### config.mk
export PLATFORM = asap7
export DESIGN_NAME = dm_encode_ctrl_flat
export DESIGN_NICKNAME = d
export VERILOG_FILES = /design/src/rtl/dm_encode_ctrl_if.sv /design/src/rtl/dm_encode_ctrl.sv /design/src/flat_wrapper.sv
export SDC_FILE = /design/constraint.sdc
export NUM_CORES = 1
export LEC_CHECK = 0
export BUFFER_PORTS_ARGS = -buffer_cell BUFx4_ASAP7_75t_R
export CORE_ASPECT_RATIO = 0.8
export CORE_MARGIN = 1
export CORE_UTILIZATION = 50
export CORNER = TC
export DETAILED_ROUTE_END_ITERATION = 8
export GPL_ROUTABILITY_DRIVEN = 0
export HOLD_SLACK_MARGIN = 10.0
export PLACE_DENSITY = 0.82
export SYNTH_ARGS = -nofsm -noshare
export SYNTH_HDL_FRONTEND = slang
export SYNTH_SLANG_ARGS = --single-unit
### constraint.sdc
# times in ps, capacitances in fF
create_clock -name CLK100MHZ -period 470 [get_ports CLK100MHZ]
set_input_delay 94 -clock CLK100MHZ [delete_from_list [all_inputs] [get_ports CLK100MHZ]]
set_output_delay 94 -clock CLK100MHZ [all_outputs]
set_load 5 [all_outputs]
### src/rtl/dm_encode_ctrl_if.sv
// Sample handshake bundle between the sample source (master) and dm_encode_ctrl (slave).
interface dm_encode_ctrl_if #(
    parameter int DATA_W = 8
);
    logic [DATA_W-1:0] s_data;
    logic              s_valid;
    logic              s_ready;

    modport master (output s_data, s_valid, input s_ready);
    modport slave  (input s_data, s_valid, output s_ready);
endinterface

### src/rtl/dm_encode_ctrl.sv
// Delta-modulation encoder sequencer: paces bits per sample, tracks estimate and step.
// Define DM_ADAPT_EN for run-length step adaptation; otherwise the step stays at its loaded value.
module dm_encode_ctrl #(
    parameter int DATA_W          = 8,
    parameter int ACC_W           = 14,
    parameter int BITS_PER_SAMPLE = 8,
    parameter int STEP_MIN        = 1,
    parameter int STEP_MAX        = 64,
    parameter int RUN_LEN         = 3
) (
    input  logic              CLK100MHZ,
    input  logic              CPU_RESETN,
    input  logic              clear,
    input  logic [7:0]        step_init,
    input  logic              tick,
    dm_encode_ctrl_if.slave   s,
    output logic              bit_out,
    output logic              bit_valid,
    output logic              busy,
    output logic [7:0]        step_cur,
    output logic [ACC_W-1:0]  est
);
    localparam int CNT_W = $clog2(BITS_PER_SAMPLE + 1);

    generate
        if (STEP_MAX > 255 || STEP_MIN > STEP_MAX || RUN_LEN < 2 || DATA_W > ACC_W) begin : g_bad_cfg
            $error("dm_encode_ctrl: invalid parameter set");
        end
    endgenerate

    typedef enum logic {IDLE, ENCODE} state_t;
    state_t state;

    logic [ACC_W-1:0] sample;
    logic [CNT_W-1:0] bit_cnt;
    logic             enc_bit;
    logic [ACC_W:0]   sum;
    logic [ACC_W-1:0] est_nxt;
    logic [7:0]       step_nxt;
    logic             bit_fire;

    assign bit_fire = (state == ENCODE) && tick && !clear;

    // One extra sum bit catches overflow so the estimate saturates instead of wrapping.
    always_comb begin
        enc_bit = (sample >= est);
        sum     = {1'b0, est} + (ACC_W+1)'(step_cur);
        if (enc_bit)
            est_nxt = sum[ACC_W] ? '1 : sum[ACC_W-1:0];
        else
            est_nxt = (est >= ACC_W'(step_cur)) ? est - ACC_W'(step_cur) : '0;
    end

`ifdef DM_ADAPT_EN
    localparam int RUN_W = $clog2(RUN_LEN + 1);

    logic [RUN_LEN-2:0] hist;
    logic [RUN_W-1:0]   run_cnt;
    logic [RUN_LEN-1:0] window;
    logic [8:0]         step_dbl;

    // run_cnt saturates at RUN_LEN; it only gates when enough bits exist to judge a run.
    always_comb begin
        window   = {hist, enc_bit};
        step_dbl = {step_cur, 1'b0};
        step_nxt = step_cur;
        if (run_cnt >= RUN_W'(RUN_LEN - 1) && (window == '0 || window == '1))
            step_nxt = (step_dbl > 9'(STEP_MAX)) ? 8'(STEP_MAX) : step_dbl[7:0];
        else if (run_cnt != '0 && hist[0] != enc_bit)
            step_nxt = ((step_cur >> 1) < 8'(STEP_MIN)) ? 8'(STEP_MIN) : (step_cur >> 1);
    end

    always_ff @(posedge CLK100MHZ or negedge CPU_RESETN) begin
        if (!CPU_RESETN) begin
            hist    <= '0;
            run_cnt <= '0;
        end else if (clear) begin
            hist    <= '0;
            run_cnt <= '0;
        end else if (bit_fire) begin
            hist <= window[RUN_LEN-2:0];
            if (run_cnt != RUN_W'(RUN_LEN))
                run_cnt <= run_cnt + RUN_W'(1);
        end
    end
`else
    assign step_nxt = step_cur;
`endif

    always_ff @(posedge CLK100MHZ or negedge CPU_RESETN) begin
        if (!CPU_RESETN) begin
            state     <= IDLE;
            s.s_ready <= 1'b1;
            busy      <= 1'b0;
            bit_out   <= 1'b0;
            bit_valid <= 1'b0;
            step_cur  <= 8'(STEP_MIN);
            est       <= '0;
            sample    <= '0;
            bit_cnt   <= '0;
        end else begin
            bit_valid <= 1'b0;
            if (clear) begin
                state     <= IDLE;
                s.s_ready <= 1'b1;
                busy      <= 1'b0;
                est       <= '0;
                step_cur  <= step_init;
                bit_cnt   <= '0;
            end else begin
                case (state)
                    IDLE: begin
                        if (s.s_valid) begin
                            sample    <= ACC_W'(s.s_data);
                            bit_cnt   <= CNT_W'(BITS_PER_SAMPLE);
                            state     <= ENCODE;
                            s.s_ready <= 1'b0;
                            busy      <= 1'b1;
                        end
                    end
                    ENCODE: begin
                        if (tick) begin
                            bit_out   <= enc_bit;
                            bit_valid <= 1'b1;
                            est       <= est_nxt;
                            step_cur  <= step_nxt;
                            bit_cnt   <= bit_cnt - CNT_W'(1);
                            if (bit_cnt == CNT_W'(1)) begin
                                state     <= IDLE;
                                s.s_ready <= 1'b1;
                                busy      <= 1'b0;
                            end
                        end
                    end
                    default: state <= IDLE;
                endcase
            end
        end
    end
endmodule

### src/flat_wrapper.sv
// flat-port wrapper written by rule: the top's interface ports become plain ports
module dm_encode_ctrl_flat 
#(
    parameter int DATA_W          = 8,
    parameter int ACC_W           = 14,
    parameter int BITS_PER_SAMPLE = 8,
    parameter int STEP_MIN        = 1,
    parameter int STEP_MAX        = 64,
    parameter int RUN_LEN         = 3
)
  (CLK100MHZ, CPU_RESETN, clear, step_init, tick, bit_out, bit_valid, busy, step_cur, est, s_s_data, s_s_valid, s_s_ready);
  dm_encode_ctrl_if #(.DATA_W(DATA_W)) s_i ();
  input  logic CLK100MHZ;
  input  logic CPU_RESETN;
  input  logic clear;
  input  logic [7:0] step_init;
  input  logic tick;
  output logic bit_out;
  output logic bit_valid;
  output logic busy;
  output logic [7:0] step_cur;
  output logic [ACC_W-1:0] est;
  input wire logic [$bits(s_i.s_data)-1:0] s_s_data;
  input wire logic [$bits(s_i.s_valid)-1:0] s_s_valid;
  output wire logic [$bits(s_i.s_ready)-1:0] s_s_ready;
  assign s_i.s_data = s_s_data;
  assign s_i.s_valid = s_s_valid;
  assign s_s_ready = s_i.s_ready;
  dm_encode_ctrl #(.DATA_W(DATA_W), .ACC_W(ACC_W), .BITS_PER_SAMPLE(BITS_PER_SAMPLE), .STEP_MIN(STEP_MIN), .STEP_MAX(STEP_MAX), .RUN_LEN(RUN_LEN)) u_core (.CLK100MHZ(CLK100MHZ), .CPU_RESETN(CPU_RESETN), .clear(clear), .step_init(step_init), .tick(tick), .s(s_i), .bit_out(bit_out), .bit_valid(bit_valid), .busy(busy), .step_cur(step_cur), .est(est));
endmodule
==> results.sh, run 1 <==
export IMPL_power_uw=598
export IMPL_power_share_switching=0.460
export IMPL_drive_gt1_frac=0.354
export IMPL_area_delta_synth_final_pct=16.7
export IMPL_die_w_um=12.1
export IMPL_numPortBuffers=46
export IMPL_cts_resized=0
export IMPL_drcViolationCount=0
export IMPL_syn_area_um2=41.0
export IMPL_maxSlewHeadroom=0.551
export IMPL_yosysMostFrequentCell="DFFASRHQNx1"
export IMPL_worst_hold_path_type="input pin to asynchronous set/reset pin"
export IMPL_wirelength_um=836
export IMPL_yosysTopAreaCell="DFFASRHQNx1"
export IMPL_grt_remaining_overflow=0
export IMPL_cts_sinks=39
export IMPL_pwr_share_seq=0.258
export IMPL_n_antenna_cell=0
export IMPL_ioPinCount=47
export IMPL_yosys_top_cells_count="DFFASRHQNx1 (39), AO21x1 (35), INVx1 (32)"
export IMPL_synth_cell_types=39
export IMPL_die_h_um=10.1
export IMPL_fin_crit_sh=0.828
export IMPL_stdcell_area_um2=47.9
export IMPL_path_max_fanout=5
export IMPL_ys_flop_type="DFFASRHQNx1"
export IMPL_cts_tree="done"
export IMPL_setup_tns_ps=0
export IMPL_cp_arrival_ps=426
export IMPL_ir_worst_vdd_mv=5.05
export IMPL_synth_top_area_frac=0.360
export IMPL_drt_vias_per_instance=7.20
export IMPL_clkPwrFrac=0.077
export IMPL_worstMarginPinSlew_ps=144
export IMPL_multi_input_area_um2=22.4
export IMPL_root_buffer="BUFx2"
export IMPL_netlist_top_cells_area="DFFASRHQNx1 (36%), AO21x1 (7.5%), XNOR2x2 (6.6%)"
export IMPL_finalNetCount=397
export IMPL_syn_inst=299
export IMPL_syn_mean_instance_area_um2=0.137
export IMPL_insertion_delay_ps=55
export IMPL_power_leakage_nw=35.1
export IMPL_report_final_hold_viol_count=0
export IMPL_wl_per_cell_um=1.94
export IMPL_cts_clk_slew_worst_paths_ps=37
export IMPL_p_comb_frac=0.665
export IMPL_cp_required_ps=506
export IMPL_postRouteAntennaNets=0
export IMPL_dpl_cell_area_um2=47.3
export IMPL_drt_iter0_drc=114
export IMPL_endpoint_kind="flop"
export IMPL_ys_seq_area_frac=0.360
export IMPL_wl_m4_um=109
export IMPL_fmax_mhz=2570
export IMPL_start_util=0.519
export IMPL_coreArea_um2=79.1
export IMPL_dr_pass1_iters=4
export IMPL_grt_first_pass_wirelength_mm=1.33
export IMPL_dr_wl_m3_um=396
export IMPL_rows=29
export IMPL_grt_use_total=0.0851
export IMPL_die_area_um2=122
export IMPL_post_cts_setup_buffer_count=0
export IMPL_cts_buffers=5
export IMPL_vias=3103
export IMPL_post_route_min_period_ps=389
export IMPL_ctsHoldBuffers=0
export IMPL_cts_buffer_depth=2
export IMPL_fill_cells=435
export IMPL_setup_viol=0
export IMPL_grt_max_degree=40
export IMPL_outcome="completed"
export IMPL_intPower_uw=323
export IMPL_finClkSkew_ps=6.03
export IMPL_seqCellArea_um2=14.8
export IMPL_critPathLaunchType="flop"
export IMPL_powerDensity_mw_per_mm2=12500
export IMPL_rsz0062_at_grt="false"
export IMPL_drt_m2_wl_um=309
export IMPL_crit_type="flop to flop"
export IMPL_synth_warnings=1
export IMPL_ys_ff_latch=39
export IMPL_hpwlAfterDp_um=625
export IMPL_first_global_vias=2708
export IMPL_ys_async_sr_fraction=1.00
export IMPL_p_sw_uw=275
export IMPL_cap_violations=0
export IMPL_final_max_slew_viol_count=0
export IMPL_cts_max_level=2
## per-stage QoR
| step | util | cells | hold WS [ps] | setup WS [ps] |
|---|---|---|---|---|
| detailed placement | 0.599 | 424 | 58.9 | 89.2 |
| global route | 0.605 | 431 | 46.2 | 65.6 |
| CTS | 0.605 | 431 | 48.1 | 80.1 |
| finish | 0.605 | 431 | 48.6 | 80.6 |
| global placement | 0.599 | 424 | 58.3 | 96.3 |
| floorplan | - | 337 | 56.4 | 84.1 |
## path summary, 6_finish.rpt
path | to | slack (ps) | start | cells past startpoint
worst max-delay path | u_core.est[12] | 81 | u_core.step_cur[0] | 10
worst min-delay path | u_core.sample[0] | 49 | CPU_RESETN | 1
worst max register to register | u_core.est[12] | 81 | u_core.step_cur[0] | 10
worst min register to register | u_core.s.s_ready | 58 | u_core.s.s_ready | 1
max in group asynchronous | u_core.s.s_ready | 367 | CPU_RESETN | 1
min in group CLK100MHZ | u_core.s.s_ready | 58 | u_core.s.s_ready | 1
## flip-flops by register name, summed over array words and instances (netlist names)
signal            flops
u_core.s.s_ready      1
u_core.est           14
u_core.state          1
u_core.step_cur       8
u_core.bit_cnt        4
u_core.bit_valid      1
u_core.busy           1
u_core.bit_out        1
u_core.sample         8
## worst max-delay path: stages (launching register included)
cell and delay [ps]:
DFFASRHQNx1 78, INVx1 34, NAND2x1 17, FAx1 44
NOR2x1 22, MAJx2 37, OA21x2 28, NOR2x1 21
AND3x1 37, AND3x1 26, AO32x1 25
## power groups by stage
stage          registers [mW]  clock network (mW)  logic [mW]
5_1_grt                 0.157              0.0501       0.413
6_report                0.154              0.0461       0.397
2_1_floorplan           0.131                   0       0.371
3_5_place_dp            0.157                   0       0.394
4_1_cts                 0.154              0.0473       0.396
3_3_place_gp            0.156                   0       0.391
## final cells by class
| type | count | share of cell area |
|---|---|---|
| tap | 58 | 0.0353 |
| multi-input combinational | 201 | 0.469 |
| clock buffer | 5 | 0.00762 |
| clock inverter | 2 | 0.00335 |
| sequential | 39 | 0.309 |
| timing repair buffer | 47 | 0.0999 |
| inverter | 40 | 0.0405 |
| tie | 39 | 0.0356 |
## cell families (layout without fill, tap and decap cells)
family | Yosys count | after routing | synth area share
flip-flops | 39 | 39 | 0.360
adder cells (fa/ha/maj) | 13 | 13 | 0.0469
AND/OR/NAND/NOR | 81 | 81 | 0.179
XOR/XNOR | 21 | 21 | 0.0828
buffers and inverters | 58 | 94 | 0.0917
AO/OA/AOI/OAI | 86 | 86 | 0.238
other | 1 | 39 | 0.00107
## cell usage in the layout, fill, tap and decap left out, types with 4 or more instances in the layout
cell / count
DFFASRHQNx1: 39
NOR2x1: 13
AO32x1: 11
BUFx4: 46
AO221x1: 4
INVx1: 32
OA21x2: 8
OA211x2: 5
MAJx2: 10
BUFx2: 5
AND4x1: 9
XNOR2x2: 17
NAND2x1: 17
TIEHIx1: 39
AO21x1: 35
INVx2: 4
AND3x1: 10
INVx3: 4
AND2x2: 19
OR2x2: 5
OAI22x1: 5
OR3x1: 4
AO22x1: 5
AOI21x1: 4
## routing by layer
layer / up-vias / part of all wire / track usage
M7: - / 0 / 0
M5: 2 / 0.024 / 0.0177
M3: 253 / 0.47 / 0.161
M4: 32 / 0.13 / 0.0291
M2: 1682 / 0.37 / 0.207
M1: 1134 / - / -
M6: 0 / 0.0012 / 0
Power figures use the tool's default switching activity.
==> inputs of run 2 (changes only) <==
clock period = 375 ps   (was 470 ps; I/O delays follow)
==> run 2 against run 1 <==
  * Worst hold slack lost 22 ps
  * Clock-buffer cell count grew 2
  * Final area grew 2.1%
  * Utilization grew 1.3 points
  * Flip-flop and latch count is the same
  * Via count grew 1.9%
  * Maximum frequency grew 8.7%
  * Critical endpoint is now u_core.est[8]
  * Largest cell class unchanged
==> results.sh, run 2 (same netlist as run 1, synthesis figures left out) <==
export IMPL_outcome="completed"
export IMPL_cp_required_ps=412
export IMPL_reg_top3="u_core.est (14), u_core.sample (8), u_core.step_cur (8)"
export IMPL_grt_remaining_overflow=0
export IMPL_final_max_slew_viol_count=0
export IMPL_worstMarginPinSlew_ps=114
export IMPL_die_w_um=12.1
export IMPL_wl_per_cell_um=1.92
export IMPL_n_antenna_cell=0
export IMPL_cts_max_level=2
export IMPL_endpoint_kind="flop"
export IMPL_crit_type="flop to flop"
export IMPL_hpwlAfterDp_um=639
export IMPL_vias=3162
export IMPL_pwr_share_seq=0.242
export IMPL_grt_use_total=0.0865
export IMPL_ctsHoldBuffers=0
export IMPL_dr_pass1_iters=4
export IMPL_cap_violations=0
export IMPL_coreArea_um2=79.1
export IMPL_worst_hold_path_type="input pin to asynchronous set/reset pin"
export IMPL_largest_register_ffs=14
export IMPL_powerDensity_mw_per_mm2=15800
export IMPL_insertion_delay_ps=55
export IMPL_cts_sinks=39
export IMPL_maxSlewHeadroom=0.643
export IMPL_path_max_fanout=5
export IMPL_area_delta_synth_final_pct=19.2
export IMPL_p_sw_uw=345
export IMPL_critPathLaunchType="flop"
export IMPL_drt_vias_per_instance=7.17
export IMPL_grt_max_degree=40
export IMPL_final_cell_mix="BUFx4 (46), DFFASRHQNx1 (39), TIEHIx1 (39), AO21x1 (35), INVx1 (30)"
export IMPL_cp_arrival_ps=395
export IMPL_ioPinCount=47
export IMPL_first_global_vias=2881
export IMPL_grt_first_pass_wirelength_mm=1.37
export IMPL_die_area_um2=122
export IMPL_start_util=0.519
export IMPL_ir_worst_vdd_mv=6.80
export IMPL_power_uw=771
export IMPL_drt_iter0_drc=98
export IMPL_fmax_mhz=2790
export IMPL_fill_cells=425
export IMPL_cts_tree="done"
export IMPL_post_cts_setup_buffer_count=0
export IMPL_setup_tns_ps=0
export IMPL_seqCellArea_um2=14.8
export IMPL_cts_buffers=5
export IMPL_rows=29
export IMPL_power_leakage_nw=36.8
export IMPL_cts_resized=0
export IMPL_post_route_min_period_ps=358
export IMPL_finClkSkew_ps=6.27
export IMPL_finalNetCount=406
export IMPL_die_h_um=10.1
export IMPL_root_buffer="BUFx2"
export IMPL_regMostFlops="u_core.est"
export IMPL_wirelength_um=845
export IMPL_drive_gt1_frac=0.376
export IMPL_report_final_hold_viol_count=0
export IMPL_setup_viol=0
export IMPL_fin_crit_sh=0.955
export IMPL_drcViolationCount=0
export IMPL_rsz0062_at_grt="false"
export IMPL_postRouteAntennaNets=0
export IMPL_numPortBuffers=46
export IMPL_power_share_switching=0.448
export IMPL_clkPwrFrac=0.091
export IMPL_cts_buffer_depth=2
export IMPL_multi_input_area_um2=22.4
export IMPL_final_common_cell="BUFx4"
export IMPL_intPower_uw=425
export IMPL_p_comb_frac=0.667
export IMPL_cts_clk_slew_worst_paths_ps=38
-- run 2: cell types whose count changed in the layout (fill, tap and decap cells not counted) --
cell | previous run | this run
INVx3 | 4 | 3
BUFx3 | 1 | 10
BUFx10 | 0 | 1
INVx2 | 4 | 6
INVx1 | 32 | 30
BUFx2 | 5 | 6
-- run 2: metrics by stage --
stage	util	std cells	hold WS, ps	setup WS (ps)	area, µm²
final	0.618	441	26.3	16.8	48.9
after detailed placement	0.609	433	60.5	25.2	48.1
after floorplan	-	337	48.3	6.73	42.7
after CTS	0.618	441	30.7	19.5	48.9
after global routing	0.618	441	25.9	6.76	48.9
after global placement	0.609	433	58.4	29.1	48.1
-- run 2: layout make-up --
type	instances	share of cell area
Clock buffer	7	0.0131
Clock inverter	1	0.00179
Inverter	40	0.0403
Multi-Input combinational cell	201	0.459
Sequential cell	39	0.303
Tap cell	58	0.0346
Tie cell	39	0.0349
Timing Repair Buffer	56	0.114
-- run 2: worst max-delay path: stages, from the launching register on --
cell	delay, ps
DFFASRHQNx1	86
INVx1	31
FAx1	36
MAJx2	38
MAJx2	30
OA21x2	28
MAJx2	29
MAJx2	29
NAND2x1	10
AO22x1	23
-- run 2: final timing paths --
| path | from | to | slack [ps] | cells past startpoint |
|---|---|---|---|---|
| setup / recovery | u_core.step_cur[1] | u_core.est[8] | 17 | 9 |
| hold / removal | CPU_RESETN | u_core.est[0] | 26 | 1 |
| setup reg to reg | u_core.step_cur[1] | u_core.est[8] | 17 | 9 |
| hold reg to reg | u_core.s.s_ready | u_core.s.s_ready | 58 | 1 |
| max in group asynchronous | CPU_RESETN | u_core.s.s_ready | 286 | 1 |
| min in group CLK100MHZ | s_s_data[6] | u_core.sample[6] | 40 | 2 |
-- run 2: power by group through the flow --
stage	Sequential, mW	Combinational, mW	Clock [mW]
6_report	0.186	0.514	0.0702
5_1_grt	0.189	0.533	0.0745
4_1_cts	0.186	0.513	0.0706
3_5_place_dp	0.189	0.512	0
3_3_place_gp	0.188	0.506	0
2_1_floorplan	0.165	0.465	0
-- run 2: routing by layer --
layer | track usage | up-vias | wire, µm
M6 | 0 | 0 | 0
M7 | 0 | - | 0
M4 | 0.0265 | 35 | 113
M2 | 0.204 | 1717 | 307
M5 | 0.0181 | 0 | 25
M1 | - | 1152 | -
M3 | 0.173 | 258 | 399
==> inputs of run 3 (changes only) <==
SETUP_SLACK_MARGIN = 30.0   (was unset)
clock period = 360 ps   (was 375 ps; I/O delays follow)
==> run 3 against run 2 <==
  * Worst setup slack lost 14 ps
  * Die area is the same
  * Maximum frequency grew 0.28%
  * Clock skew grew 1.7 ps
  * Register-to-register slack lost 14 ps
  * Final area grew 3.1%
  * Critical path type unchanged
  * Critical endpoint is now u_core.est[7]
==> results.sh, run 3 (same netlist as run 1, synthesis figures left out) <==
export IMPL_outcome="completed"
export IMPL_die_area_um2=122
export IMPL_finalNetCount=421
export IMPL_first_global_vias=2941
export IMPL_endpoint_kind="flop"
export IMPL_finClkSkew_ps=7.93
export IMPL_fill_cells=408
export IMPL_p_sw_uw=371
export IMPL_start_util=0.519
export IMPL_cts_sinks=39
export IMPL_dpl_cell_area_um2=48.9
export IMPL_cts_buffer_depth=2
export IMPL_reg_top3="u_core.est (14), u_core.sample (8), u_core.step_cur (8)"
export IMPL_ioPinCount=47
export IMPL_die_w_um=12.1
export IMPL_die_h_um=10.1
export IMPL_pwr_share_seq=0.229
export IMPL_n_antenna_cell=0
export IMPL_clkPwrFrac=0.073
export IMPL_final_cell_mix="BUFx4 (46), DFFASRHQNx1 (39), TIEHIx1 (39), AO21x1 (35), INVx1 (29)"
export IMPL_grt_max_degree=40
export IMPL_area_delta_synth_final_pct=22.9
export IMPL_crit_type="flop to flop"
export IMPL_worst_hold_path_type="input pin to asynchronous set/reset pin"
export IMPL_cts_clk_slew_worst_paths_ps=41
export IMPL_ctsHoldBuffers=0
export IMPL_preCtsSetupSlack_ps=8.53
export IMPL_grt_remaining_overflow=0
export IMPL_coreArea_um2=79.1
export IMPL_vias=3186
export IMPL_powerDensity_mw_per_mm2=16400
export IMPL_postRouteAntennaNets=0
export IMPL_worstMarginPinSlew_ps=97.2
export IMPL_setup_tns_ps=0
export IMPL_p_comb_frac=0.698
export IMPL_power_leakage_nw=39.2
export IMPL_grt_use_total=0.0880
export IMPL_regMostFlops="u_core.est"
export IMPL_insertion_delay_ps=56
export IMPL_post_route_min_period_ps=357
export IMPL_final_common_cell="BUFx4"
export IMPL_stdcell_area_um2=50.4
export IMPL_fin_cells=455
export IMPL_numPortBuffers=46
export IMPL_intPower_uw=454
export IMPL_drt_iter0_drc=120
export IMPL_grt_first_pass_wirelength_mm=1.40
export IMPL_cp_arrival_ps=405
export IMPL_drt_vias_per_instance=7.00
export IMPL_dr_pass1_iters=4
export IMPL_fmax_mhz=2800
export IMPL_cts_tree="done"
export IMPL_rows=29
export IMPL_place_inst=440
export IMPL_cts_buffers=5
export IMPL_hpwlAfterDp_um=644
export IMPL_setup_viol=0
export IMPL_whs_ps=23.7
export IMPL_cp_required_ps=408
export IMPL_final_max_slew_viol_count=0
export IMPL_layout_setup_ws_ps=2.84
export IMPL_report_final_hold_viol_count=0
export IMPL_critPathLaunchType="flop"
export IMPL_largest_register_ffs=14
export IMPL_path_max_fanout=5
export IMPL_root_buffer="BUFx2"
export IMPL_drive_gt1_frac=0.413
export IMPL_drcViolationCount=0
export IMPL_power_share_switching=0.450
export IMPL_fin_util=0.637
export IMPL_ir_worst_vdd_mv=6.72
export IMPL_wl_per_cell_um=1.91
export IMPL_cts_max_level=2
export IMPL_cap_violations=0
export IMPL_rsz0062_at_grt="true"
export IMPL_wirelength_um=867
export IMPL_maxSlewHeadroom=0.696
export IMPL_fin_crit_sh=0.992
export IMPL_power_uw=825
run 3: cell count changes in the layout (fill, tap and decap cells not counted), sizes merged:
| cell | change |
|---|---|
| BUF | +12 |
| INV | +1 |
| OA21 | +1 |
run 3: repair_timing:
action / in CTS / in global routing
setup buffers: 5 / 2
pin swaps: 24 / 11
gates resized for setup: 5 / 0
cloned: 1 / 0
setup endpoints to repair: 13 / 14
run 3: worst paths after layout:
kind	start	to	slack, ps	depth (start not counted)
max	u_core.step_cur[0]	u_core.est[7]	3	10
min	CPU_RESETN	u_core.sample[0]	24	1
max in group asynchronous	CPU_RESETN	u_core.s.s_ready	280	1
max reg2reg	u_core.step_cur[0]	u_core.est[7]	3	10
min reg2reg	u_core.s.s_ready	u_core.s.s_ready	56	1
min in group CLK100MHZ	s_s_data[2]	u_core.sample[2]	36	2
run 3: area by class of cell:
type | count | area, µm² | share of cell area
repair buffers | 70 | 6.79 | 0.135
flip-flops and latches | 39 | 14.8 | 0.293
clock buffers | 5 | 0.365 | 0.00723
tie cells | 39 | 1.71 | 0.0339
clock inverters | 2 | 0.160 | 0.00318
well taps | 58 | 1.69 | 0.0336
inverters | 40 | 2.01 | 0.0399
multi-input cells | 202 | 22.9 | 0.454
run 3: power by group through the flow:
| stage | Combinational (mW) | Sequential, mW | Clock (mW) |
|---|---|---|---|
| 6_report | 0.576 | 0.189 | 0.0602 |
| 5_1_grt | 0.596 | 0.191 | 0.0650 |
| 4_1_cts | 0.570 | 0.188 | 0.0620 |
| 3_5_place_dp | 0.546 | 0.192 | 0 |
| 3_3_place_gp | 0.541 | 0.191 | 0 |
| 2_1_floorplan | 0.485 | 0.172 | 0 |
run 3: metal layers:
| metal | GRT usage | vias to the layer above | wire length [µm] |
|---|---|---|---|
| M2 | 0.211 | 1752 | 318 |
| M3 | 0.174 | 217 | 418 |
| M5 | 0.0156 | 0 | 22 |
| M4 | 0.0281 | 33 | 108 |
| M1 | - | 1184 | - |
| M6 | 0 | 0 | 0 |
| M7 | 0 | - | 0 |
run 3: worst max-delay path, stage by stage, from the launching register on:
cell and delay [ps]:
DFFASRHQNx1 76, INVx3 16, NAND2x2 11, FAx1 41, NOR2x1 23, MAJx2 33
OA21x2 30, OR2x2 29, OA21x2 33, AO21x1 25, AO32x1 31
